The PDK used here is ASAP7 with modified .lib files: the timing, capacitance and power values were changed, while the .lef, .gds and wire RC files are unchanged. All results below are for the modified .lib, and differ from what the original PDK gives.

--- src/rtl/subtree_pkg.sv ---
// Shared types and constants for the subtree status collector.
package subtree_pkg;

  typedef enum logic [2:0] {
    IDLE,
    REQ,
    WAIT,
    NEXT,
    REPORT
  } state_e;

  localparam int unsigned NUM_CHILD_DEF = 5;
  localparam int unsigned DATA_W_DEF    = 16;
  localparam int unsigned TIMEOUT_DEF   = 255;
  // Wide enough for any TIMEOUT in 1..65535
  localparam int unsigned TMR_W         = 16;

  // Accumulator width: room for NUM_CHILD full-scale words without wrap
  function automatic int unsigned sum_w(input int unsigned nc, input int unsigned dw);
    return dw + $clog2(nc + 1);
  endfunction

endpackage

--- src/rtl/subtree_status_collector_if.sv ---
// Child poll bus plus aggregated report handshake.
interface subtree_status_collector_if #(
  parameter int unsigned NUM_CHILD = subtree_pkg::NUM_CHILD_DEF,
  parameter int unsigned DATA_W    = subtree_pkg::DATA_W_DEF
);
  import subtree_pkg::*;

  localparam int unsigned SUM_W = sum_w(NUM_CHILD, DATA_W);

  logic [NUM_CHILD-1:0]        child_req;
  logic [NUM_CHILD-1:0]        child_ack;
  logic [NUM_CHILD*DATA_W-1:0] child_data;
  logic [NUM_CHILD-1:0]        child_err;
  logic                        out_valid;
  logic                        out_ready;
  logic [SUM_W-1:0]            out_sum;
  logic [NUM_CHILD-1:0]        out_err_mask;
  logic [NUM_CHILD-1:0]        out_to_mask;

  modport master (
    output child_req, out_valid, out_sum, out_err_mask, out_to_mask,
    input  child_ack, child_data, child_err, out_ready
  );

  modport slave (
    input  child_req, out_valid, out_sum, out_err_mask, out_to_mask,
    output child_ack, child_data, child_err, out_ready
  );

endinterface

--- src/rtl/subtree_timeout_ctr.sv ---
// Loadable down-counter; expired_o is high while the count is zero.
module subtree_timeout_ctr
  import subtree_pkg::*;
#(
  parameter int unsigned W = TMR_W
) (
  input  logic         clk,
  input  logic         rst_n,
  input  logic         clr_i,
  input  logic         load_i,
  input  logic         dec_i,
  input  logic [W-1:0] load_val_i,
  output logic         expired_o
);

  logic [W-1:0] cnt_q, cnt_d;

  // Next count: clear beats load beats decrement; saturates at zero
  always_comb begin
    cnt_d = cnt_q;
    if (clr_i)                      cnt_d = '0;
    else if (load_i)                cnt_d = load_val_i;
    else if (dec_i && cnt_q != '0)  cnt_d = cnt_q - W'(1);
  end

  // Count register
  always_ff @(posedge clk or negedge rst_n) begin
    if (!rst_n) cnt_q <= '0;
    else        cnt_q <= cnt_d;
  end

  assign expired_o = (cnt_q == '0);

endmodule

--- src/rtl/subtree_status_collector.sv ---
// Polls each child in index order, accumulates clean results, flags
// error/timeout children and presents one report per sweep.
module subtree_status_collector
  import subtree_pkg::*;
#(
  parameter int unsigned NUM_CHILD = NUM_CHILD_DEF,
  parameter int unsigned DATA_W    = DATA_W_DEF,
  parameter int unsigned TIMEOUT   = TIMEOUT_DEF
) (
  input  logic                       clk,
  input  logic                       rst_n,
  input  logic                       start,
  output logic                       busy,
  subtree_status_collector_if.master bus
);

  localparam int unsigned SUM_W = sum_w(NUM_CHILD, DATA_W);
  localparam int unsigned IDX_W = (NUM_CHILD > 1) ? $clog2(NUM_CHILD) : 1;
  localparam logic [IDX_W-1:0] LAST_IDX = IDX_W'(NUM_CHILD - 1);
  // Timer counts down from TIMEOUT-1, so expiry lands on the same WAIT
  // cycle as an up-counter reaching TIMEOUT-1.
  localparam logic [TMR_W-1:0] TMR_LOAD = TMR_W'(TIMEOUT - 1);

  state_e               state_q, state_d;
  logic [IDX_W-1:0]     idx_q, idx_d;
  logic [SUM_W-1:0]     sum_q, sum_d;
  logic [NUM_CHILD-1:0] err_q, err_d;
  logic [NUM_CHILD-1:0] to_q, to_d;
  logic [NUM_CHILD-1:0] req_q, req_d;
  logic                 tmr_clr, tmr_load, tmr_dec, tmr_exp;
  logic                 sel_ack, sel_err;
  logic [DATA_W-1:0]    sel_data;

  subtree_timeout_ctr #(.W(TMR_W)) u_tmr (
    .clk        (clk),
    .rst_n      (rst_n),
    .clr_i      (tmr_clr),
    .load_i     (tmr_load),
    .dec_i      (tmr_dec),
    .load_val_i (TMR_LOAD),
    .expired_o  (tmr_exp)
  );

  // Select the ack/err/data of the child currently being polled
  always_comb begin
    sel_ack  = 1'b0;
    sel_err  = 1'b0;
    sel_data = '0;
    for (int unsigned i = 0; i < NUM_CHILD; i++) begin
      if (idx_q == IDX_W'(i)) begin
        sel_ack  = bus.child_ack[i];
        sel_err  = bus.child_err[i];
        sel_data = bus.child_data[i*DATA_W +: DATA_W];
      end
    end
  end

  // Next-state, accumulator, mask and request logic
  always_comb begin
    state_d  = state_q;
    idx_d    = idx_q;
    sum_d    = sum_q;
    err_d    = err_q;
    to_d     = to_q;
    req_d    = req_q;
    tmr_clr  = 1'b0;
    tmr_load = 1'b0;
    tmr_dec  = 1'b0;
    case (state_q)
      IDLE: begin
        tmr_clr = 1'b1;
        if (start) begin
          sum_d   = '0;
          err_d   = '0;
          to_d    = '0;
          idx_d   = '0;
          state_d = REQ;
        end
      end
      REQ: begin
        req_d        = '0;
        req_d[idx_q] = 1'b1;
        tmr_load     = 1'b1;
        state_d      = WAIT;
      end
      WAIT: begin
        // Ack is checked before expiry so a same-cycle ack wins
        if (sel_ack) begin
          if (sel_err) err_d[idx_q] = 1'b1;
          else         sum_d = sum_q + SUM_W'(sel_data);
          req_d   = '0;
          state_d = NEXT;
        end else if (tmr_exp) begin
          to_d[idx_q] = 1'b1;
          req_d       = '0;
          state_d     = NEXT;
        end else begin
          tmr_dec = 1'b1;
        end
      end
      NEXT: begin
        if (idx_q == LAST_IDX) begin
          state_d = REPORT;
        end else begin
          idx_d   = idx_q + IDX_W'(1);
          state_d = REQ;
        end
      end
      REPORT: begin
        if (bus.out_ready) state_d = IDLE;
      end
      default: state_d = IDLE;
    endcase
  end

  // State and datapath registers
  always_ff @(posedge clk or negedge rst_n) begin
    if (!rst_n) begin
      state_q <= IDLE;
      idx_q   <= '0;
      sum_q   <= '0;
      err_q   <= '0;
      to_q    <= '0;
      req_q   <= '0;
    end else begin
      state_q <= state_d;
      idx_q   <= idx_d;
      sum_q   <= sum_d;
      err_q   <= err_d;
      to_q    <= to_d;
      req_q   <= req_d;
    end
  end

  assign busy             = (state_q != IDLE);
  assign bus.out_valid    = (state_q == REPORT);
  assign bus.child_req    = req_q;
  assign bus.out_sum      = sum_q;
  assign bus.out_err_mask = err_q;
  assign bus.out_to_mask  = to_q;

endmodule

--- src/flat_wrapper.sv ---
// flat-port wrapper written by rule: the top's interface ports become plain ports
module subtree_status_collector_flat import subtree_pkg::*;
#(
  parameter int unsigned NUM_CHILD = NUM_CHILD_DEF,
  parameter int unsigned DATA_W    = DATA_W_DEF,
  parameter int unsigned TIMEOUT   = TIMEOUT_DEF
)
  (clk, rst_n, start, busy, bus_child_req, bus_out_valid, bus_out_sum, bus_out_err_mask, bus_out_to_mask, bus_child_ack, bus_child_data, bus_child_err, bus_out_ready);
  subtree_status_collector_if #(.NUM_CHILD(NUM_CHILD), .DATA_W(DATA_W)) bus_i ();
  input  logic clk;
  input  logic rst_n;
  input  logic start;
  output logic busy;
  output wire logic [$bits(bus_i.child_req)-1:0] bus_child_req;
  output wire logic [$bits(bus_i.out_valid)-1:0] bus_out_valid;
  output wire logic [$bits(bus_i.out_sum)-1:0] bus_out_sum;
  output wire logic [$bits(bus_i.out_err_mask)-1:0] bus_out_err_mask;
  output wire logic [$bits(bus_i.out_to_mask)-1:0] bus_out_to_mask;
  input wire logic [$bits(bus_i.child_ack)-1:0] bus_child_ack;
  input wire logic [$bits(bus_i.child_data)-1:0] bus_child_data;
  input wire logic [$bits(bus_i.child_err)-1:0] bus_child_err;
  input wire logic [$bits(bus_i.out_ready)-1:0] bus_out_ready;
  assign bus_child_req = bus_i.child_req;
  assign bus_out_valid = bus_i.out_valid;
  assign bus_out_sum = bus_i.out_sum;
  assign bus_out_err_mask = bus_i.out_err_mask;
  assign bus_out_to_mask = bus_i.out_to_mask;
  assign bus_i.child_ack = bus_child_ack;
  assign bus_i.child_data = bus_child_data;
  assign bus_i.child_err = bus_child_err;
  assign bus_i.out_ready = bus_out_ready;
  subtree_status_collector #(.NUM_CHILD(NUM_CHILD), .DATA_W(DATA_W), .TIMEOUT(TIMEOUT)) u_core (.clk(clk), .rst_n(rst_n), .start(start), .busy(busy), .bus(bus_i));
endmodule
--- config.mk ---
export PLATFORM = asap7
export DESIGN_NAME = subtree_status_collector_flat
export DESIGN_NICKNAME = d
export VERILOG_FILES = /design/src/rtl/subtree_pkg.sv /design/src/rtl/subtree_status_collector_if.sv /design/src/rtl/subtree_timeout_ctr.sv /design/src/rtl/subtree_status_collector.sv /design/src/flat_wrapper.sv
export SDC_FILE = /design/constraint.sdc
export NUM_CORES = 1
export LEC_CHECK = 0
export ABC_CLOCK_PERIOD_IN_PS = 730
export BUFFER_PORTS_ARGS = -buffer_cell BUFx2_ASAP7_75t_R
export CORE_AREA = 3 3 16.8 17
export CORNER = TC
export CTS_BUF_LIST = BUFx4_ASAP7_75t_R
export CTS_CLUSTER_DIAMETER = 8
export DETAILED_ROUTE_END_ITERATION = 8
export DIE_AREA = 0 0 19.8 20
export HOLD_SLACK_MARGIN = 10.0
export PLACE_DENSITY = 0.69
export SETUP_SLACK_MARGIN = 15.0
export SLEW_MARGIN = 20
export SYNTH_ARGS = -nofsm -noshare
export SYNTH_HDL_FRONTEND = slang
export SYNTH_HIERARCHICAL = 1
export SYNTH_MINIMUM_KEEP_SIZE = 0
export SYNTH_SLANG_ARGS = --single-unit
export TC_NLDM_LIB_FILES = /design/modified/asap7sc7p5t_AO_RVT_TT_nldm_211120.lib /design/modified/asap7sc7p5t_INVBUF_RVT_TT_nldm_220122.lib /design/modified/asap7sc7p5t_OA_RVT_TT_nldm_211120.lib /design/modified/asap7sc7p5t_SIMPLE_RVT_TT_nldm_211120.lib /design/modified/asap7sc7p5t_SEQ_RVT_TT_nldm_220123.lib
--- constraint.sdc ---
# times in ps, capacitances in fF
create_clock -name clk -period 730 [get_ports clk]
set_clock_uncertainty 15 [all_clocks]
set_input_delay 0 -clock clk [delete_from_list [all_inputs] [get_ports clk]]
set_output_delay 0 -clock clk [all_outputs]
set_load 1 [all_outputs]
--- asap7_excerpts/config.mk ---
# Some lines of asap7/config.mk
# A value set with ?= is a default, which the design's own settings replace.
export DONT_USE_CELLS          = *x1p*_ASAP7* *xp*_ASAP7*
export DONT_USE_CELLS          += SDF* ICG*
export IO_PLACER_H             ?= M4
export IO_PLACER_V             ?= M5
export PLACE_DENSITY ?= 0.60
export MIN_ROUTING_LAYER       ?= M2
export MIN_CLK_ROUTING_LAYER   ?= M4
export MAX_ROUTING_LAYER       ?= M7
--- asap7_excerpts/tech.lef ---
# Some lines of asap7/lef/asap7_tech_1x_201209.lef
LAYER M2
  TYPE ROUTING ;
  DIRECTION HORIZONTAL ;
  WIDTH 0.018 ;
  PITCH 0.045 0.036 ;
END M2
LAYER M3
  TYPE ROUTING ;
  DIRECTION VERTICAL ;
  PITCH 0.036 ;
  WIDTH 0.018 ;
END M3
LAYER M4
  TYPE ROUTING ;
  DIRECTION HORIZONTAL ;
  PITCH 0.048 ;
  WIDTH 0.024 ;
END M4
LAYER M5
  TYPE ROUTING ;
  DIRECTION VERTICAL ;
  PITCH 0.048 ;
  WIDTH 0.024 ;
END M5
LAYER M6
  TYPE ROUTING ;
  DIRECTION HORIZONTAL ;
  PITCH 0.064 ;
  WIDTH 0.032 ;
END M6
LAYER M7
  TYPE ROUTING ;
  DIRECTION VERTICAL ;
  PITCH 0.064 ;
  WIDTH 0.032 ;
  TYPE ROUTING ;
  DIRECTION VERTICAL ;
END M7
# Some lines of asap7/lef/asap7sc7p5t_28_R_1x_220121a.lef
SITE asap7sc7p5t
  CLASS CORE ;
  SIZE 0.054 BY 0.270 ;
END asap7sc7p5t
--- asap7_excerpts/setRC.tcl ---
# Some lines of asap7/setRC.tcl
# Resistance in kohm and capacitance in fF, per um of wire. Final timing uses extracted values instead.
set_layer_rc -layer M2 -resistance 4.62311E-02 -capacitance 1.84542E-01
set_layer_rc -layer M3 -resistance 3.63251E-02 -capacitance 1.53955E-01
set_layer_rc -layer M4 -resistance 2.03083E-02 -capacitance 1.89434E-01
set_layer_rc -layer M5 -resistance 1.93005E-02 -capacitance 1.71593E-01
set_layer_rc -layer M6 -resistance 1.18619E-02 -capacitance 1.76146E-01
set_layer_rc -layer M7 -resistance 1.25311E-02 -capacitance 1.47030E-01
set_wire_rc -signal -resistance 3.23151E-02 -capacitance 1.73323E-01
set_wire_rc -clock -resistance 5.13971E-02 -capacitance 1.44549E-01
--- asap7_excerpts/modified/cells.lib ---
/* Modified .lib (not the original ASAP7 values) */
/* An excerpt, not the whole library; the values are the modified ones that the flow read. Cells:
   for some kinds of gate, the type with the most total area after synthesis of run 1. It also
   covers part of the worst setup path after layout of run 1. Some of that path's arcs have their
   delay table, with only the index points near the path's slews and loads. Where several tables fit
   an arc's edges, the slowest sets its delay; tables that set no delay on this path are left out.
   Further tables are examples, with their first few index points only. All files have the units and
   conditions of the first. Other cells, attributes and tables are omitted. */
/* /design/modified/asap7sc7p5t_AO_RVT_TT_nldm_211120.lib (modified) */
library (asap7sc7p5t_AO_RVT_TT_nldm_211120) {
  delay_model : table_lookup;
  capacitive_load_unit (1,ff);
  leakage_power_unit : "1pW";
  time_unit : "1ps";
  voltage_unit : "1V";
  nom_voltage : 0.7;
  lu_table_template (delay_template_7x7_x1) {
    variable_1 : input_net_transition;
    variable_2 : total_output_net_capacitance;
  }
  power_lut_template (power_template_7x7_x1) {
    variable_1 : input_transition_time;
    variable_2 : total_output_net_capacitance;
  }
  cell (AO21x1_ASAP7_75t_R) {
    area : 0.08748;
    leakage_power () {
      value : 112.84;
    }
    pin (Y) {
      direction : output;
      function : "(A1 * A2) + (B)";
      internal_power () {
        related_pin : "B";
        when : "(!A1 * !A2)";
        rise_power (power_template_7x7_x1) {
          index_1 ("5, 10");
          index_2 ("0.72, 1.44, 2.88");
          values ( \
            "0.104104, 0.10828, 0.111698", \
            "0.0998194, 0.103759, 0.107303" \
          );
        }
      }
    }
    pin (A1) {
      direction : input;
      capacitance : 0.711712;
    }
    pin (A2) {
      direction : input;
      capacitance : 0.729626;
    }
    pin (B) {
      direction : input;
      capacitance : 0.730543;
    }
  }
  cell (AO32x1_ASAP7_75t_R) {
    area : 0.11664;
    pin (Y) {
      direction : output;
      function : "(A1 * A2 * A3) + (B1 * B2)";
      timing () {
        related_pin : "B1";
        timing_sense : positive_unate;
        timing_type : combinational;
        when : "(A1 * A2 * !A3 * B2)";
        cell_rise (delay_template_7x7_x1) {
          index_1 ("40, 80, 160");
          index_2 ("1.44, 2.88, 5.76, 11.52");
          values ( \
            "27.8086, 32.8486, 41.8518, 59.0621", \
            "33.667, 38.8478, 48.0395, 65.3749", \
            "41.7028, 47.0533, 56.3072, 73.7265" \
          );
        }
      }
    }
    pin (A1) {
      direction : input;
      capacitance : 0.643071;
    }
    pin (A2) {
      direction : input;
      capacitance : 0.533596;
    }
    pin (A3) {
      direction : input;
      capacitance : 0.595619;
    }
    pin (B1) {
      direction : input;
      capacitance : 0.567105;
    }
    pin (B2) {
      direction : input;
      capacitance : 0.51345;
    }
  }
}
/* /design/modified/asap7sc7p5t_INVBUF_RVT_TT_nldm_220122.lib (modified) */
library (asap7sc7p5t_INVBUF_RVT_TT_nldm_211120) {
  lu_table_template (delay_template_7x7_x1) {
    variable_1 : input_net_transition;
    variable_2 : total_output_net_capacitance;
  }
  cell (BUFx2_ASAP7_75t_R) {
    area : 0.0729;
    leakage_power () {
      value : 113.234;
    }
    pin (Y) {
      direction : output;
      function : "A";
      timing () {
        related_pin : "A";
        timing_sense : positive_unate;
        timing_type : combinational;
        cell_rise (delay_template_7x7_x1) {
          index_1 ("5, 10");
          index_2 ("1.44, 2.88");
          values ( \
            "12.6829, 15.1661", \
            "14.0143, 16.4452" \
          );
        }
      }
    }
    pin (A) {
      direction : input;
      capacitance : 0.534279;
    }
  }
  cell (INVx1_ASAP7_75t_R) {
    area : 0.04374;
    leakage_power () {
      value : 34.788;
    }
    pin (Y) {
      direction : output;
      function : "!A";
      timing () {
        related_pin : "A";
        timing_sense : negative_unate;
        timing_type : combinational;
        cell_rise (delay_template_7x7_x1) {
          index_1 ("20, 40");
          index_2 ("1.44, 2.88, 5.76, 11.52, 23.04, 46.08");
          values ( \
            "14.0471, 19.4714, 29.8609, 50.6385, 92.4655, 175.859", \
            "19.0427, 25.9772, 36.7649, 57.512, 99.1742, 182.888" \
          );
        }
      }
    }
    pin (A) {
      direction : input;
      capacitance : 0.644725;
    }
  }
}
/* /design/modified/asap7sc7p5t_OA_RVT_TT_nldm_211120.lib (modified) */
library (asap7sc7p5t_OA_RVT_TT_nldm_211120) {
  lu_table_template (delay_template_7x7_x1) {
    variable_1 : input_net_transition;
    variable_2 : total_output_net_capacitance;
  }
  cell (OA21x2_ASAP7_75t_R) {
    area : 0.10206;
    leakage_power () {
      value : 151.149;
    }
    pin (Y) {
      direction : output;
      function : "(A1 * B) + (A2 * B)";
      timing () {
        related_pin : "A2";
        timing_sense : positive_unate;
        timing_type : combinational;
        cell_fall (delay_template_7x7_x1) {
          index_1 ("20, 40");
          index_2 ("1.44, 2.88");
          values ( \
            "35.6119, 39.9755", \
            "43.1953, 47.5842" \
          );
        }
      }
    }
    pin (A1) {
      direction : input;
      capacitance : 0.499216;
    }
    pin (A2) {
      direction : input;
      capacitance : 0.526402;
    }
    pin (B) {
      direction : input;
      capacitance : 0.515389;
    }
  }
}
/* /design/modified/asap7sc7p5t_SIMPLE_RVT_TT_nldm_211120.lib (modified) */
library (asap7sc7p5t_SIMPLE_RVT_TT_nldm_211120) {
  lu_table_template (delay_template_7x7_x1) {
    variable_1 : input_net_transition;
    variable_2 : total_output_net_capacitance;
  }
  power_lut_template (power_template_7x7_x1) {
    variable_1 : input_transition_time;
    variable_2 : total_output_net_capacitance;
  }
  cell (AND2x2_ASAP7_75t_R) {
    area : 0.08748;
    leakage_power () {
      value : 112.34;
    }
    pin (Y) {
      direction : output;
      function : "(A * B)";
      internal_power () {
        related_pin : "B";
        rise_power (power_template_7x7_x1) {
          index_1 ("5, 10");
          index_2 ("1.44, 2.88");
          values ( \
            "0.192607, 0.201326", \
            "0.188887, 0.197511" \
          );
        }
      }
    }
    pin (A) {
      direction : input;
      capacitance : 0.565491;
    }
    pin (B) {
      direction : input;
      capacitance : 0.615797;
    }
  }
  cell (AND2x4_ASAP7_75t_R) {
    area : 0.1458;
    pin (Y) {
      direction : output;
      function : "(A * B)";
      timing () {
        related_pin : "B";
        timing_sense : positive_unate;
        timing_type : combinational;
        cell_rise (delay_template_7x7_x1) {
          index_1 ("10, 20");
          index_2 ("2.88, 5.76, 11.52");
          values ( \
            "14.7306, 17.3441, 21.9296", \
            "17.0653, 19.6722, 24.2569" \
          );
        }
      }
    }
    pin (A) {
      direction : input;
      capacitance : 1.1967;
    }
    pin (B) {
      direction : input;
      capacitance : 1.15411;
    }
  }
  cell (FAx1_ASAP7_75t_R) {
    area : 0.20412;
    pin (CON) {
      direction : output;
      function : "(!A * !B) + (!A * !CI) + (!B * !CI)";
      timing () {
        related_pin : "B";
        timing_sense : negative_unate;
        timing_type : combinational;
        when : "(A * !CI)";
        cell_fall (delay_template_7x7_x1) {
          index_1 ("10, 20, 40");
          index_2 ("1.44, 2.88");
          values ( \
            "18.0816, 25.0894", \
            "20.8124, 27.886", \
            "26.0835, 33.2911" \
          );
        }
      }
    }
    pin (SN) {
      direction : output;
      function : "(A * B * !CI) + (A * !B * CI) + (!A * B * CI) + (!A * !B * !CI)";
    }
    pin (A) {
      direction : input;
      capacitance : 1.64426;
    }
    pin (B) {
      direction : input;
      capacitance : 1.79704;
    }
    pin (CI) {
      direction : input;
      capacitance : 1.34501;
    }
  }
  cell (MAJx2_ASAP7_75t_R) {
    area : 0.13122;
    leakage_power () {
      value : 204.507;
    }
    pin (Y) {
      direction : output;
      function : "(A * B) + (A * C) + (B * C)";
    }
    pin (A) {
      direction : input;
      capacitance : 0.537856;
    }
    pin (B) {
      direction : input;
      capacitance : 1.01494;
    }
    pin (C) {
      direction : input;
      capacitance : 0.863109;
    }
  }
  cell (NAND2x1_ASAP7_75t_R) {
    area : 0.08748;
    leakage_power () {
      value : 62.9525;
    }
    pin (Y) {
      direction : output;
      function : "(!A) + (!B)";
      timing () {
        related_pin : "A";
        timing_sense : negative_unate;
        timing_type : combinational;
        cell_rise (delay_template_7x7_x1) {
          index_1 ("5, 10, 20");
          index_2 ("0.72, 1.44, 2.88");
          values ( \
            "7.47151, 9.60574, 13.7684", \
            "8.7066, 10.9109, 15.0597", \
            "11.3405, 13.5032, 17.7034" \
          );
        }
      }
    }
    pin (A) {
      direction : input;
      capacitance : 1.13871;
    }
    pin (B) {
      direction : input;
      capacitance : 1.13888;
    }
  }
  cell (NOR2x1_ASAP7_75t_R) {
    area : 0.08748;
    leakage_power () {
      value : 54.1614;
    }
    pin (Y) {
      direction : output;
      function : "(!A * !B)";
      timing () {
        related_pin : "A";
        timing_sense : negative_unate;
        timing_type : combinational;
        cell_rise (delay_template_7x7_x1) {
          index_1 ("5, 10");
          index_2 ("0.72, 1.44, 2.88");
          values ( \
            "10.4457, 13.6034, 19.8241", \
            "12.138, 15.3206, 21.5736" \
          );
        }
      }
    }
    pin (A) {
      direction : input;
      capacitance : 1.34182;
    }
    pin (B) {
      direction : input;
      capacitance : 1.36302;
    }
  }
  cell (OR2x2_ASAP7_75t_R) {
    area : 0.08748;
    pin (Y) {
      direction : output;
      function : "(A) + (B)";
      timing () {
        related_pin : "A";
        timing_sense : positive_unate;
        timing_type : combinational;
        cell_rise (delay_template_7x7_x1) {
          index_1 ("20, 40, 80");
          index_2 ("1.44, 2.88");
          values ( \
            "26.4999, 30.2516", \
            "33.1228, 36.9169", \
            "42.2405, 46.1652" \
          );
        }
      }
    }
    pin (A) {
      direction : input;
      capacitance : 0.679001;
    }
    pin (B) {
      direction : input;
      capacitance : 0.697824;
    }
  }
  cell (OR3x1_ASAP7_75t_R) {
    area : 0.08748;
    leakage_power () {
      value : 67.1748;
    }
    pin (Y) {
      direction : output;
      function : "(A) + (B) + (C)";
    }
    pin (A) {
      direction : input;
      capacitance : 0.792622;
    }
    pin (B) {
      direction : input;
      capacitance : 0.741103;
    }
    pin (C) {
      direction : input;
      capacitance : 0.741486;
    }
  }
  cell (TIEHIx1_ASAP7_75t_R) {
    area : 0.04374;
    leakage_power () {
      value : 0.73654;
    }
    pin (H) {
      direction : output;
      function : "1";
    }
  }
  cell (XNOR2x1_ASAP7_75t_R) {
    area : 0.17496;
    pin (Y) {
      direction : output;
      function : "(A * B) + (!A * !B)";
      timing () {
        related_pin : "B";
        timing_sense : negative_unate;
        timing_type : combinational;
        when : "!A";
        cell_rise (delay_template_7x7_x1) {
          index_1 ("10, 20, 40");
          index_2 ("0.72, 1.44");
          values ( \
            "7.8219, 9.81124", \
            "9.50178, 11.6271", \
            "11.931, 14.4553" \
          );
        }
      }
    }
    pin (A) {
      direction : input;
      capacitance : 1.80828;
    }
    pin (B) {
      direction : input;
      capacitance : 1.80446;
    }
  }
  cell (XNOR2x2_ASAP7_75t_R) {
    area : 0.16038;
    leakage_power () {
      value : 125.365;
    }
    pin (Y) {
      direction : output;
      function : "(A * B) + (!A * !B)";
    }
    pin (A) {
      direction : input;
      capacitance : 1.15746;
    }
    pin (B) {
      direction : input;
      capacitance : 1.11901;
    }
  }
}
/* /design/modified/asap7sc7p5t_SEQ_RVT_TT_nldm_220123.lib (modified) */
library (asap7sc7p5t_SEQ_RVT_TT_nldm_220123) {
  lu_table_template (delay_template_7x7) {
    variable_1 : input_net_transition;
    variable_2 : total_output_net_capacitance;
  }
  power_lut_template (passive_power_template_7x1) {
    variable_1 : input_transition_time;
  }
  cell (DFFASRHQNx1_ASAP7_75t_R) {
    area : 0.37908;
    leakage_power () {
      value : 285.669;
    }
    pin (QN) {
      direction : output;
      function : "IQN";
      timing () {
        related_pin : "CLK";
        timing_sense : non_unate;
        timing_type : rising_edge;
        cell_fall (delay_template_7x7) {
          index_1 ("20, 40");
          index_2 ("0.72, 1.44");
          values ( \
            "55.6636, 61.3204", \
            "61.1519, 66.8154" \
          );
        }
      }
    }
    pin (CLK) {
      direction : input;
      capacitance : 0.555479;
      internal_power () {
        when : "(!D * !RESETN * !SETN * !QN)";
        rise_power (passive_power_template_7x1) {
          index_1 ("5, 10");
          values ( \
            "0.213611, 0.211286" \
          );
        }
      }
    }
    pin (D) {
      direction : input;
      capacitance : 0.674015;
    }
    pin (RESETN) {
      direction : input;
      capacitance : 0.887748;
    }
    pin (SETN) {
      direction : input;
      capacitance : 1.29534;
    }
    ff (IQN,IQNN) {
      clear : "!SETN";
      clocked_on : "CLK";
      next_state : "!D";
      preset : "!RESETN";
    }
  }
}
The following results are with the modified .lib, not the original.
After elaboration in Yosys (flattened, before gate mapping):

Index checks and enable logic that the tools add are counted.

* RAM bits: 0
* word-level logic and storage cells: 96
* input bits: 94
* ROM bits: 0
* flip-flop bits (word level): 56
* bits in latches: 0
* output and inout port bits: 36
* memories: 0

* $mul: 0
* $lt $le $gt $ge: 2
* eq/ne operators: 17
* shifts and indexed selects: 0
* add/sub/neg operators: 3
* divide/modulo/power cells: 0
* bitwise operators: 2
* multiplexer cells: 48
* reduce and logical (&&, ||, !) cells: 17

Operators by type and width (number)
* 16-bit two-way mux: 8
* 19-bit two-way mux: 3
* 19-bit case mux with 2 select lines: 1
* 5-bit two-way mux: 7
* 5-bit case mux with 2 select lines: 3
* 3-bit two-way mux: 7
* 19-bit by 16-bit adder with 19-bit output: 1
* 16-bit logical NOT: 1
* 1-bit two-way mux: 16
* 16-bit nonzero test: 1
* 16-bit by 1-bit subtractor with 16-bit output, second input constant: 1
* 3-bit case mux with 5 select lines: 1
* 3-bit by 2-bit == test with 1-bit output, second input constant: 4
* 4-bit AND reduction: 3
* 5-bit bitwise OR: 2
* 2-bit by 1-bit != test with 1-bit output, second input constant: 4
* 2-bit != test, second input constant: 4
* 3-bit by 1-bit == test with 1-bit output, second input constant: 2
* 3-bit == test, second input constant: 2
* 3-bit logical NOT: 2
* 3-bit case mux with 2 select lines: 1
* 3-bit AND reduction: 2
* 2-bit nonzero test: 3
* 3-bit nonzero test: 2
* 7 further kinds: 8

Depth between registers and ports, before layout:

Gate-level depths: netlist of run 1.

* word-level depth: 12
* gate-level depth with buffers: 18
* depth with buffers taken out: 16

Hierarchy:

Netlist of run 1, hierarchy kept.

By module, submodules not included
* subtree_status_collector: cells an instance 452, seq. area each 15.163 sq um, area each 54.777 sq um, times used 1
* subtree_timeout_ctr: cells an instance 152, seq. area each 6.065 sq um, area each 19.377 sq um, times used 1

Worst setup path after synthesis of run 1:

No wires, ideal clock.

* kind: register to register
* start point: register u_core.idx_q[0]
* end point: register u_core.sum_q[18], in the netlist u_core/bus.out_sum[18]
* path slack: 170.1 ps
* buffers on the path: 1
* data required time: 697.3 ps
* arrival time: 527.2 ps
* period minus slack after synthesis: 559.9 ps
* cell stages (with the launch flop): 18
* library setup time: 17.7 ps
* cell sequence: DFFASRHQNx1 -> INVx1 -> BUFx2 -> AND3x1 -> OA21x2 -> OAI21x1 -> INVx1 -> FAx1 -> INVx1 -> AOI221x1 -> AO32x1 -> OA31x2 -> OA222x2 -> OA21x2 -> OA21x2 -> OR4x1 -> XNOR2x1 -> AND2x4

* longest elaborated chain between the ends: 10
* elaborated cells between the ends (all ways): 27
* classes of those cells: add/sub: 1; eq/ne: 6; mux: 18; reduce/logical: 2

RTL lines
* from (decl): RTL line subtree_status_collector.sv:25 `logic [IDX_W-1:0] idx_q, idx_d;`
* from (signal assigned): RTL line subtree_status_collector.sv:127 `idx_q <= idx_d;`
* 3-bit logical NOT: RTL line subtree_status_collector.sv:50 `if (idx_q == IDX_W'(i)) begin`
* 16-bit two-way mux (5 in a row): RTL line subtree_status_collector.sv:50
* 19-bit by 16-bit adder with 19-bit output: RTL line subtree_status_collector.sv:90 `else sum_d = sum_q + SUM_W'(sel_data);`
* 19-bit two-way mux: RTL line subtree_status_collector.sv:89 `if (sel_err) err_d[idx_q] = 1'b1;`
* 19-bit two-way mux: RTL line subtree_status_collector.sv:88 `if (sel_ack) begin`
* 19-bit case mux with 2 select lines: RTL line subtree_status_collector.sv:69 `case (state_q)`
* to (signal assigned): RTL line subtree_status_collector.sv:128 `sum_q <= sum_d;`
* to (decl): RTL line subtree_status_collector.sv:26 `logic [SUM_W-1:0] sum_q, sum_d;`

Parallel ways exist; a longest one is shown, timed or not. The select of a mux whose other input is x is not followed.
A chain may end at the register's enable or synchronous reset.

Final worst setup path of run 1:

* start point: register u_core.idx_q[2]
* end point: register u_core.sum_q[18], in the netlist u_core/bus.out_sum[18]

The elaborated chain is that of the path after synthesis.

Use of the excerpt's cells after synthesis of run 1:

Instances and area
* DFFASRHQNx1: number 56, total area 21.228 sq um
* AO21x1: number 55, total area 4.811 sq um
* AND2x2: number 49, total area 4.287 sq um
* XNOR2x2: number 24, total area 3.849 sq um
* OR3x1: number 36, total area 3.149 sq um
* INVx1: number 67, total area 2.931 sq um
* OA21x2: number 28, total area 2.858 sq um
* NAND2x1: number 27, total area 2.362 sq um
* BUFx2: number 29, total area 2.114 sq um
* AO32x1: number 15, total area 1.750 sq um
* NOR2x1: number 14, total area 1.225 sq um
* OR2x2: number 14, total area 1.225 sq um
* MAJx2: number 7, total area 0.919 sq um
* FAx1: number 1, total area 0.204 sq um
* XNOR2x1: number 1, total area 0.175 sq um
* AND2x4: number 1, total area 0.146 sq um
* TIEHIx1: number 2, total area 0.087 sq um
* types not in the excerpt (25): number 178, total area 20.835 sq um
* all cells: number 604, total area 74.154 sq um

Worst setup path after layout of run 1, arc by arc:

Extracted parasitics: loads include the wires, and delays are computed at the effective capacitance, not at the whole load.

* kind: register to register
* launch clock arrival: 47.6 ps

Arc by arc
* DFFASRHQNx1: timing arc CLK->QN, transitions rise->fall, input wire delay 0.0 ps, input transition 31.2 ps, fanout 2, output load 1.36 fF, cell delay 63.7 ps
* INVx1: timing arc A->Y, transitions fall->rise, input wire delay 0.1 ps, input transition 26.0 ps, fanout 12, output load 11.82 fF, cell delay 52.9 ps
* AND3x1: timing arc C->Y, transitions rise->rise, input wire delay 1.3 ps, input transition 102.6 ps, fanout 13, output load 13.43 fF, cell delay 63.2 ps
* AO32x1: timing arc B1->Y, transitions rise->rise, input wire delay 0.8 ps, input transition 94.8 ps, fanout 3, output load 3.22 fF, cell delay 41.3 ps
* OR2x2: timing arc A->Y, transitions rise->rise, input wire delay 0.3 ps, input transition 27.8 ps, fanout 1, output load 1.92 fF, cell delay 30.3 ps
* FAx1: timing arc B->CON, transitions rise->fall, input wire delay 0.1 ps, input transition 15.0 ps, fanout 2, output load 1.84 fF, cell delay 21.4 ps
* INVx1: timing arc A->Y, transitions fall->rise, input wire delay 0.1 ps, input transition 33.0 ps, fanout 2, output load 2.40 fF, cell delay 21.5 ps
* AOI221x1: timing arc A2->Y, transitions rise->fall, input wire delay 0.1 ps, input transition 26.7 ps, fanout 1, output load 0.68 fF, cell delay 15.1 ps
* AO32x1: timing arc A3->Y, transitions fall->fall, input wire delay 0.1 ps, input transition 19.8 ps, fanout 2, output load 2.25 fF, cell delay 30.3 ps
* OA31x2: timing arc A1->Y, transitions fall->fall, input wire delay 0.3 ps, input transition 17.2 ps, fanout 3, output load 2.80 fF, cell delay 38.1 ps
* OA222x2: timing arc C1->Y, transitions fall->fall, input wire delay 0.2 ps, input transition 22.9 ps, fanout 2, output load 2.20 fF, cell delay 49.3 ps
* OA21x2: timing arc A2->Y, transitions fall->fall, input wire delay 0.4 ps, input transition 20.9 ps, fanout 3, output load 2.59 fF, cell delay 39.3 ps
* OA21x2: timing arc A1->Y, transitions fall->fall, input wire delay 0.3 ps, input transition 19.5 ps, fanout 4, output load 3.08 fF, cell delay 39.5 ps
* OR4x1: timing arc C->Y, transitions fall->fall, input wire delay 0.2 ps, input transition 21.5 ps, fanout 2, output load 2.61 fF, cell delay 54.0 ps
* XNOR2x1: timing arc B->Y, transitions fall->rise, input wire delay 0.3 ps, input transition 30.9 ps, fanout 1, output load 1.19 fF, cell delay 12.3 ps
* AND2x4: timing arc B->Y, transitions rise->rise, input wire delay 0.1 ps, input transition 14.4 ps, fanout 1, output load 0.71 fF, cell delay 13.8 ps

* arrival time: 638.2 ps
* data required time: 747.1 ps
* path slack: 109.0 ps

The following results are with the modified .lib, not the original.
==> results.py, run 1 <==
metrics = {
    "outcome": {
        "status": "completed",
    },
    "floorplan": {
        "core.rowCount": 50,
        "die_area_um2": 396,
        "fp.dieH_um": 20,
        "io_pins": 130,
        "dieWidth_um": 19.8,
        "initial_core_util": 0.399,
        "coreArea_um2": 186,
    },
    "pwr": {
        "max-vdd-ir-drop_mv": 2.41,
        "p_comb_frac": 0.779,
        "switching_power_mw": 0.455,
        "pwr-share-seq": 0.160,
        "p_int_mw": 0.443,
        "powerDensity_mw_per_mm2": 9710,
        "p_leak_nw": 56.8,
        "p_sw_frac": 0.507,
        "clkPwrFrac": 0.061,
    },
    "grt": {
        "grt_pass1_vias": 5940,
        "overflow": 0,
        "grt_use_total": 0.0654,
        "grt_max_degree": 57,
        "grt_first_pass_wirelength_um": 3320,
    },
    "timing": {
        "period_share": 0.851,
        "hold_viol_final": 0,
        "timing.hold.ws_ps": 10.4,
        "finalMaxSlewViolations": 0,
        "worstMarginPinSlew_ps": 199,
        "rsz0062_at_grt": "false",
        "finalWorstSetupSlack_ps": 109,
        "fin_crit_ps": 621,
        "finalSetupViolCount": 0,
        "tns_ps": 0,
        "maxSlewHeadroom": 0.377,
        "fmax_mhz": 1610,
    },
    "synth": {
        "synthCells": 604,
        "synth.distinct_cells": 42,
        "synthArstFlopShare": 1.00,
        "synth_top_area_frac": 0.286,
        "ys_warn_count": 34,
        "syn_area_um2": 74.2,
        "ys_ff_latch": 56,
        "synthFlopType": "DFFASRHQNx1",
        "ys_seq_area_frac": 0.286,
        "yosys.area.top_type": "DFFASRHQNx1",
        "ys_top_cells_by_area": "DFFASRHQNx1 29%, AO21x1 6.5%, AND2x2 5.8%",
        "syn_area_per_cell_um2": 0.123,
    },
    "clock_network": {
        "cts.path.max_buffers": 2,
        "cts.sinks": 56,
        "cts_buffers": 5,
        "post_cts.repair.setup_buffers": 0,
        "cts_resized": 0,
        "cts-root-buf": "BUFx4",
        "clkLatencyLatePin_ps": 48,
        "clk_pin_slew_ps": 31,
        "cts_max_level": 2,
        "tritoncts": "built",
    },
    "setup_path": {
        "critical_path.endpoint": "u_core/bus.out_sum[18]",
        "crit_required_ps": 747,
        "rrSetupSlack_ps": 109,
        "rr_startpoint": "u_core/idx_q[2]",
        "r2r_cells": 15,
        "startpoint": "u_core/idx_q[2]",
        "r2r_end": "u_core/bus.out_sum[18]",
        "crit_path_end_kind": "flip-flop",
        "critical_path_class": "flip-flop to flip-flop",
        "cp_max_fo": 13,
        "crit_arrival_ps": 638,
        "startpoint_type": "flip-flop",
    },
    "drt": {
        "drcViolationCount": 0,
        "routedWlPerCell_um": 2.40,
        "finalWirelength_um": 2240,
        "viasPerCell": 7.14,
        "vias": 6653,
        "drt_iter0_markers": 133,
        "ant_nets": 0,
        "dr.pass1.iters": 6,
    },
    "run": {
        "drv_cap": 0,
    },
    "placed_design": {
        "pre_cts_ws_ps": 122,
        "port_buffers": 129,
        "dp_hpwl_um": 1760,
        "gp_congestion": 0.585,
    },
    "finish": {
        "drive_above_1_share": 0.418,
        "final_cell_mix": "185 x BUFx2, 67 x INVx1, 63 x TIEHIx1, 56 x DFFASRHQNx1, 55 x AO21x1",
        "final_common_cell": "BUFx2",
        "fin_nets": 926,
        "multi_input_area_um2": 46.2,
        "diodes": 0,
        "syn_to_final_growth_pct": 24.6,
        "seq_area_um2": 21.2,
        "nFillCells": 1009,
    },
    "min_path": {
        "worst_hold_path_type": "input port to async pin",
    },
}
## routing by layer
metal / track usage / routed length, um / up-vias
M2: 0.136 / 762 / 3569
M7: 0 / 0 / -
M6: 0 / 0 / 0
M1: - / - / 2503
M5: 0.0271 / 145 / 0
M4: 0.0278 / 290 / 85
M3: 0.128 / 1040 / 496
## metrics by stage
| step | cell area [um2] | instances | power (mW) | utilization |
|---|---|---|---|---|
| 6_report | 92.4 | 932 | 0.897 | 0.497 |
| 5_1_grt | 92.4 | 932 | 0.933 | 0.497 |
| 4_1_cts | 91.6 | 927 | 0.896 | 0.493 |
| 3_5_place_dp | 86.5 | 866 | 0.809 | 0.465 |
| 3_3_place_gp | 86.5 | 866 | 0.806 | 0.465 |
| 2_1_floorplan | 77.3 | 675 | 0.742 | - |
## cell usage after synthesis, types with 11 or more instances
| cell type | n |
|---|---|
| INVx1 | 67 |
| DFFASRHQNx1 | 56 |
| AO21x1 | 55 |
| AND2x2 | 49 |
| AND3x1 | 44 |
| OR3x1 | 36 |
| BUFx2 | 29 |
| OA21x2 | 28 |
| NAND2x1 | 27 |
| XNOR2x2 | 24 |
| AOI21x1 | 21 |
| OAI21x1 | 18 |
| AO32x1 | 15 |
| AO22x1 | 14 |
| NOR2x1 | 14 |
| OR2x2 | 14 |
| AND4x1 | 11 |
## flip-flops by register name, summed over array words and instances (netlist names)
signal and flops:
u_core/bus.child_req 5, u_core/bus.out_err_mask 5, u_core/bus.out_sum 19, u_core/bus.out_to_mask 5, u_core/idx_q 3, u_core/state_q 3
u_core/u_tmr/cnt_q 16
## cells by family after synthesis
family / Yosys count / share of synthesized area
buffers and inverters: 111 / 0.0889
adders and majority gates: 8 / 0.0151
other: 3 / 0.00177
and+or+nand+nor: 215 / 0.266
DFF: 56 / 0.286
AOI/OAI and AO/OA: 183 / 0.282
xor gates and xnor gates: 28 / 0.0608
## worst min-delay path by stage
stage	slack (ps)	to	cells after the start	start
floorplan	-36	u_core/bus.child_req[0]	0	rst_n
global placement	10	u_core/state_q[2]	3	bus_out_ready
detailed placement	9	u_core/state_q[2]	3	bus_out_ready
CTS	11	u_core/bus.out_sum[1]	5	bus_child_data[33]
global route	11	u_core/bus.out_sum[8]	7	bus_child_data[24]
finish	10	u_core/bus.out_sum[7]	8	rst_n
## critical path: stages (launching register included)
cell and delay (ps):
DFFASRHQNx1 64, INVx1 53, AND3x1 63, AO32x1 41, OR2x2 30, FAx1 21
INVx1 22, AOI221x1 15, AO32x1 30, OA31x2 38, OA222x2 49, OA21x2 39
OA21x2 39, OR4x1 54, XNOR2x1 12, AND2x4 14
## repair_timing
action	CTS	global route
setup endpoints to repair	0	0
hold buffers	53	3
hold endpoints to repair	85	18
## final cells by class
type	instances	share of cell area
clock buffer	5	0.00552
tap	100	0.0316
sequential	56	0.230
multi-input combinational	434	0.500
timing repair buffer	192	0.158
tie	74	0.0350
clock inverter	3	0.00836
inverter	68	0.0323
## power groups by stage
stage | Sequential (mW) | Clock [mW] | Combinational, mW
after detailed placement | 0.146 | 0 | 0.663
after CTS | 0.144 | 0.0553 | 0.697
final | 0.144 | 0.0546 | 0.699
after floorplan | 0.124 | 0 | 0.617
after global routing | 0.147 | 0.0581 | 0.728
after global placement | 0.145 | 0 | 0.661
Note: power is estimated with default switching activity, not from simulation.
==> run 2: changes to the inputs <==
--- a/config.mk
+++ b/config.mk
@@ -5,7 +5,7 @@
 export SDC_FILE = /design/constraint.sdc
 export NUM_CORES = 1
 export LEC_CHECK = 0
-export ABC_CLOCK_PERIOD_IN_PS = 730
+export ABC_CLOCK_PERIOD_IN_PS = 530
 export BUFFER_PORTS_ARGS = -buffer_cell BUFx2_ASAP7_75t_R
 export CORE_AREA = 3 3 16.8 17
 export CORNER = TC
@@ -14,7 +14,7 @@
 export DETAILED_ROUTE_END_ITERATION = 8
 export DIE_AREA = 0 0 19.8 20
 export HOLD_SLACK_MARGIN = 10.0
-export PLACE_DENSITY = 0.69
+export PLACE_DENSITY = 0.71
 export SETUP_SLACK_MARGIN = 15.0
 export SLEW_MARGIN = 20
 export SYNTH_ARGS = -nofsm -noshare
==> constraint.sdc (replaced) <==
# times in ps, capacitances in fF
create_clock -name clk -period 530 [get_ports clk]
set_clock_uncertainty 15 [all_clocks]
set_input_delay 0 -clock clk [delete_from_list [all_inputs] [get_ports clk]]
set_output_delay 0 -clock clk [all_outputs]
set_load 1 [all_outputs]
The following results are with the modified .lib, not the original.
==> run 2 against run 1 <==
Against the previous run: non-clock buffer count increased by 39; fmax increased by 20%; worst setup slack got worse by 96 ps.
==> results.py, run 2 (synthesized netlist as in run 1, its figures left out) <==
metrics = {
    "outcome": {
        "status": "completed",
    },
    "finish": {
        "design_area_um2": 96.0,
        "largest_register_ffs": 19,
        "syn_to_final_growth_pct": 29.4,
        "multi_input_area_um2": 46.3,
        "fin_cells": 971,
        "nFillCells": 1015,
        "drive_above_1_share": 0.448,
        "final_cell_mix": "188 x BUFx2, 64 x INVx1, 63 x TIEHIx1, 56 x DFFASRHQNx1, 55 x AO21x1",
        "diodes": 0,
        "fin_nets": 965,
        "final_common_cell": "BUFx2",
        "seq_area_um2": 21.2,
    },
    "setup_path": {
        "crit_required_ps": 548,
        "crit_arrival_ps": 534,
        "startpoint": "u_core/idx_q[0]",
        "cp_max_fo": 18,
        "crit_path_end_kind": "flip-flop",
        "rr_startpoint": "u_core/idx_q[0]",
        "critical_path_class": "flip-flop to flip-flop",
        "startpoint_type": "flip-flop",
    },
    "timing": {
        "finalSetupViolCount": 0,
        "worstMarginPinSlew_ps": 126,
        "finalWorstSetupSlack_ps": 13.1,
        "fin_crit_ps": 517,
        "fmax_mhz": 1930,
        "period_share": 0.975,
        "rsz0062_at_grt": "true",
        "hold_viol_final": 0,
        "tns_ps": 0,
        "finalMaxSlewViolations": 0,
        "maxSlewHeadroom": 0.608,
    },
    "placed_design": {
        "gp_congestion": 0.559,
        "postPlaceCellArea_um2": 88.4,
        "dp_hpwl_um": 1770,
        "pre_cts_ws_ps": 8.59,
        "port_buffers": 129,
        "dp.cells": 886,
    },
    "clock_network": {
        "tritoncts": "built",
        "cts-root-buf": "BUFx4",
        "cts_max_level": 2,
        "clk_pin_slew_ps": 28,
        "cts.sinks": 56,
        "cts_buffers": 5,
        "cts.path.max_buffers": 2,
        "clkLatencyLatePin_ps": 48,
    },
    "drt": {
        "drt_iter0_markers": 135,
        "vias": 6806,
        "drcViolationCount": 0,
        "dr.pass1.iters": 5,
        "ant_nets": 0,
        "viasPerCell": 7.01,
        "finalWirelength_um": 2300,
        "routedWlPerCell_um": 2.37,
    },
    "floorplan": {
        "core.rowCount": 50,
        "die_area_um2": 396,
        "io_pins": 130,
        "dieWidth_um": 19.8,
        "fp.dieH_um": 20,
        "coreArea_um2": 186,
        "initial_core_util": 0.399,
    },
    "grt": {
        "grt_pass1_vias": 5969,
        "use_m3": 0.125,
        "grt.busiest_layer": "M2",
        "grt_use_total": 0.0667,
        "grt.m2_usage": 0.150,
        "overflow": 0,
        "grt_first_pass_wirelength_um": 3360,
        "grt_use_m4": 0.0301,
        "grt_max_degree": 57,
    },
    "min_path": {
        "worst_hold_path_type": "input port to flip-flop",
        "min_from": "bus_child_data[39]",
    },
    "pwr": {
        "powerDensity_mw_per_mm2": 13600,
        "p_leak_nw": 62.5,
        "max-vdd-ir-drop_mv": 3.62,
    },
    "run": {
        "drv_cap": 0,
    },
}
==> run 2: cell types whose count changed in the layout (fill, tap and decap cells not counted), sizes merged <==
cell | previous run | this run
BUF | 197 | 236
CKINVDC | 2 | 1
INV | 69 | 70
==> run 2: path summary, 6_finish.rpt <==
check,end,slack [ps],cells after the start
worst min register to register,u_core/bus.child_req[4],47,2
worst max register to register,u_core/bus.out_sum[18],13,15
worst max-delay path,u_core/bus.out_sum[18],13,15
min in group asynchronous,u_core/bus.out_to_mask[2],16,9
max in group asynchronous,u_core/u_tmr/cnt_q[1],403,11
worst min-delay path,u_core/bus.out_sum[7],13,6
==> run 2: report_power, final <==
group | internal [mW] | switching, mW
Sequential | 0.136 | 0.0611
Combinational | 0.506 | 0.525
Clock | 0.0208 | 0.0521
==> run 2: metal layers <==
layer	routed length (um)	vias to the layer above
M7	0	-
M2	850	3709
M6	0	0
M4	312	56
M3	1040	457
M5	97	2
M1	-	2582
==> run 2: worst max-delay path, cell delays in order (launching register included) <==
cell,delay [ps]
DFFASRHQNx1,68
BUFx6f,21
BUFx3,25
AND2x2,21
AO21x1,17
AO22x1,20
AO222x2,35
BUFx2,16
XNOR2x2,22
OR4x1,43
OA222x2,44
OA21x2,34
OA21x2,34
OR4x1,53
XNOR2x1,13
AND2x4,14
==> run 2: area by class of cell <==
type,instances,area share
Clock buffer,5,0.00532
Clock inverter,3,0.00547
Inverter,68,0.0318
Multi-Input combinational cell,434,0.482
Sequential cell,56,0.221
Tap cell,100,0.0304
Tie cell,74,0.0337
Timing Repair Buffer,231,0.190
==> run 2: per-stage QoR <==
step	hold slack [ps]	utilization	total power, mW
final	12.8	0.516	1.30
after global routing	11.4	0.516	1.35
after CTS	10.1	0.510	1.29
after detailed placement	9.22	0.476	1.14
after global placement	9.42	0.476	1.14
after floorplan	-35.5	-	1.03
==> run 2: timing repair <==
item	4_1_cts	5_1_grt
gates cloned	1	0
hold buffers	55	4
hold endpoints to repair	87	33
pin swaps	8	14
setup buffers	13	2
setup endpoints to repair	2	3
resized for setup	1	2
==> run 3: changes to the inputs <==
--- a/config.mk
+++ b/config.mk
@@ -5,16 +5,17 @@
 export SDC_FILE = /design/constraint.sdc
 export NUM_CORES = 1
 export LEC_CHECK = 0
-export ABC_CLOCK_PERIOD_IN_PS = 530
+export ABC_AREA = 1
+export ABC_CLOCK_PERIOD_IN_PS = 621
 export BUFFER_PORTS_ARGS = -buffer_cell BUFx2_ASAP7_75t_R
-export CORE_AREA = 3 3 16.8 17
+export CORE_AREA = 3 3 17.3 17.5
 export CORNER = TC
 export CTS_BUF_LIST = BUFx4_ASAP7_75t_R
 export CTS_CLUSTER_DIAMETER = 8
 export DETAILED_ROUTE_END_ITERATION = 8
-export DIE_AREA = 0 0 19.8 20
+export DIE_AREA = 0 0 20.3 20.5
 export HOLD_SLACK_MARGIN = 10.0
-export PLACE_DENSITY = 0.71
+export PLACE_DENSITY = 0.69
 export SETUP_SLACK_MARGIN = 15.0
 export SLEW_MARGIN = 20
 export SYNTH_ARGS = -nofsm -noshare
==> constraint.sdc (replaced) <==
# times in ps, capacitances in fF
create_clock -name clk -period 621 [get_ports clk]
set_clock_uncertainty 15 [all_clocks]
set_input_delay 0 -clock clk [delete_from_list [all_inputs] [get_ports clk]]
set_output_delay 0 -clock clk [all_outputs]
set_load 1 [all_outputs]
The following results are with the modified .lib, not the original.
==> run 3 against run 2 <==
Against the previous run: sequential power is 25% lower; routed wire length decreased by 8.9%; sequential share of layout area is 0.83 points lower; cell area increased by 3.9%; flip-flop and latch count is the same; register-to-register slack improved by 150 ps; die area increased by 5.1%; fmax increased by 14%; clock power fell by 14%; area after synthesis rose by 7.7%; worst setup slack better by 150 ps; via count is 8.0% lower.
==> results.py, run 3 <==
metrics = {
    "pwr": {
        "p_total_mw": 1.09,
        "p_int_mw": 0.528,
        "pwr-share-seq": 0.134,
        "switching_power_mw": 0.565,
        "p_comb_frac": 0.808,
        "clkPwrFrac": 0.057,
        "p_leak_nw": 64.2,
        "max-vdd-ir-drop_mv": 2.80,
        "powerDensity_mw_per_mm2": 11000,
        "p_sw_frac": 0.517,
    },
    "finish": {
        "nFillCells": 1102,
        "fin_nets": 996,
        "seq_area_um2": 21.2,
        "diodes": 0,
        "final_cell_mix": "211 x BUFx2, 84 x INVx1, 83 x NAND2x1, 79 x AND2x2, 63 x TIEHIx1",
        "multi_input_area_um2": 50.7,
        "drive_above_1_share": 0.445,
        "fin_cells": 1006,
        "largest_register_ffs": 19,
        "final_common_cell": "BUFx2",
        "final_util": 0.498,
        "design_area_um2": 99.7,
        "syn_to_final_growth_pct": 24.8,
    },
    "placed_design": {
        "postPlaceCellArea_um2": 92.1,
        "dp_hpwl_um": 1670,
        "dp.cells": 914,
        "gp_congestion": 0.541,
        "port_buffers": 129,
    },
    "clock_network": {
        "cts_hold_buf": 77,
        "clk_pin_slew_ps": 28,
        "cts_resized": 0,
        "post_cts.repair.setup_buffers": 0,
        "clkLatencyLatePin_ps": 47,
        "cts-root-buf": "BUFx4",
        "cts_max_level": 2,
        "tritoncts": "built",
        "cts.sinks": 56,
        "cts.path.max_buffers": 2,
        "cts_buffers": 5,
    },
    "synth": {
        "synth-simple-area-share": 0.354,
        "synth_comb_area_leader": "simple AND/OR/NAND/NOR gates",
        "ys_warn_count": 34,
        "ys_ff_latch": 56,
        "synth_fa_ha_area_frac": 0.00748,
        "synth_top_area_frac": 0.266,
        "synthArstFlopShare": 1.00,
        "synthCells": 633,
        "yosys.area.top_type": "DFFASRHQNx1",
        "synth.distinct_cells": 44,
        "syn_area_per_cell_um2": 0.126,
        "synthTopCellsByCount": "84 x INVx1, 83 x NAND2x1, 79 x AND2x2, 56 x DFFASRHQNx1, 44 x AO21x1",
        "ys_top_cells_by_area": "DFFASRHQNx1 27%, NAND2x1 9.1%, AND2x2 8.6%",
        "synth_compound_area_frac": 0.206,
        "synthFlopType": "DFFASRHQNx1",
        "syn_area_um2": 79.9,
        "synth-xor-area-share": 0.0668,
        "synth.most_common_cell": "INVx1",
        "ys_seq_area_frac": 0.266,
    },
    "floorplan": {
        "coreArea_um2": 200,
        "io_pins": 130,
        "die_area_um2": 416,
        "core.rowCount": 52,
        "dieWidth_um": 20.3,
        "fp.dieH_um": 20.5,
        "initial_core_util": 0.399,
    },
    "drt": {
        "wl_m2_um": 795,
        "finalWirelength_um": 2090,
        "top_layer": "M5",
        "dr.pass1.iters": 3,
        "ant_nets": 0,
        "drcViolationCount": 0,
        "routedWlPerCell_um": 2.08,
        "drt_iter0_markers": 139,
        "viasPerCell": 6.22,
        "vias": 6262,
        "wl_m4_um": 307,
        "wl_m3_um": 894,
    },
    "timing": {
        "maxSlewHeadroom": 0.494,
        "finalSetupViolCount": 0,
        "hold_viol_final": 0,
        "tns_ps": 0,
        "fmax_mhz": 2200,
        "finalMaxSlewViolations": 0,
        "worstMarginPinSlew_ps": 162,
        "rsz0062_at_grt": "false",
        "period_share": 0.731,
        "fin_crit_ps": 454,
    },
    "setup_path": {
        "critical_path_class": "flip-flop to flip-flop",
        "crit_required_ps": 638,
        "r2r_cells": 14,
        "rr_startpoint": "u_core/idx_q[0]",
        "startpoint_type": "flip-flop",
        "cp_max_fo": 15,
        "rrSetupSlack_ps": 167,
        "crit_arrival_ps": 471,
        "r2r_end": "u_core/bus.out_sum[17]",
        "crit_path_end_kind": "flip-flop",
    },
    "min_path": {
        "hold_depth": 10,
        "min_to": "u_core/bus.out_sum[14]",
        "worst_hold_path_type": "input port to flip-flop",
        "min_from": "bus_child_data[61]",
    },
    "grt": {
        "grt_max_degree": 57,
        "overflow": 0,
        "grt_first_pass_wirelength_um": 3150,
        "grt_pass1_vias": 5732,
        "grt_use_total": 0.0602,
    },
    "run": {
        "drv_cap": 0,
    },
    "outcome": {
        "status": "completed",
    },
}
## run 3: layout make-up
class                           instances  area share
Multi-Input combinational cell        460       0.509
Inverter                               91      0.0436
Tap cell                              104      0.0304
Clock buffer                            5     0.00512
Sequential cell                        56       0.213
Tie cell                               72      0.0316
Clock inverter                          3     0.00512
Timing Repair Buffer                  215       0.162
## run 3: layer usage
layer | vias up | GRT usage
M2 | 3376 | 0.129
M4 | 60 | 0.0398
M5 | 0 | 0.0186
M7 | - | 0
M6 | 0 | 0
M1 | 2508 | -
M3 | 318 | 0.109
## run 3: worst max-delay path by stage
stage	start	end	cells after the start
3_3_place_gp	u_core/idx_q[0]	u_core/bus.out_sum[17]	13
6_report	u_core/idx_q[0]	u_core/bus.out_sum[17]	14
3_5_place_dp	u_core/idx_q[0]	u_core/bus.out_sum[17]	13
4_1_cts	u_core/idx_q[0]	u_core/bus.out_sum[17]	14
2_1_floorplan	u_core/idx_q[0]	u_core/bus.out_sum[16]	18
5_1_grt	u_core/idx_q[0]	u_core/bus.out_sum[17]	13
## run 3: cells by family (layout without fill, tap and decap cells)
group / after synthesis / after routing
adders and majority gates: 4 / 4
DFF: 56 / 56
other: 3 / 72
and+or+nand+nor: 276 / 276
AOI/OAI and AO/OA: 147 / 147
xor gates and xnor gates: 33 / 33
buffers and inverters: 114 / 314
## run 3: worst max-delay path, stage by stage (launching register included)
cell	delay, ps
DFFASRHQNx1	114
INVx11	25
AND3x1	80
AOI22x1	23
NAND3x1	20
BUFx2	17
XOR2x2	18
AND2x2	19
AND2x2	16
NAND2x1	9
NAND2x2	12
NAND2x1	9
AO21x2	21
OAI21x1	15
AND2x2	18
## run 3: through the flow
stage / setup WS (ps) / hold WS, ps
global placement: 193 / 21.3
finish: 167 / 12.0
detailed placement: 188 / 21.6
floorplan: 264 / -35.5
CTS: 169 / 10.8
global route: 151 / 13.2
## run 3: power by group through the flow
stage          clock network (mW)  logic (mW)  registers, mW
5_1_grt                    0.0663       0.925          0.150
2_1_floorplan                   0       0.784          0.137
3_3_place_gp                    0       0.829          0.149
4_1_cts                    0.0632       0.884          0.147
3_5_place_dp                    0       0.831          0.149
6_report                   0.0626       0.884          0.147
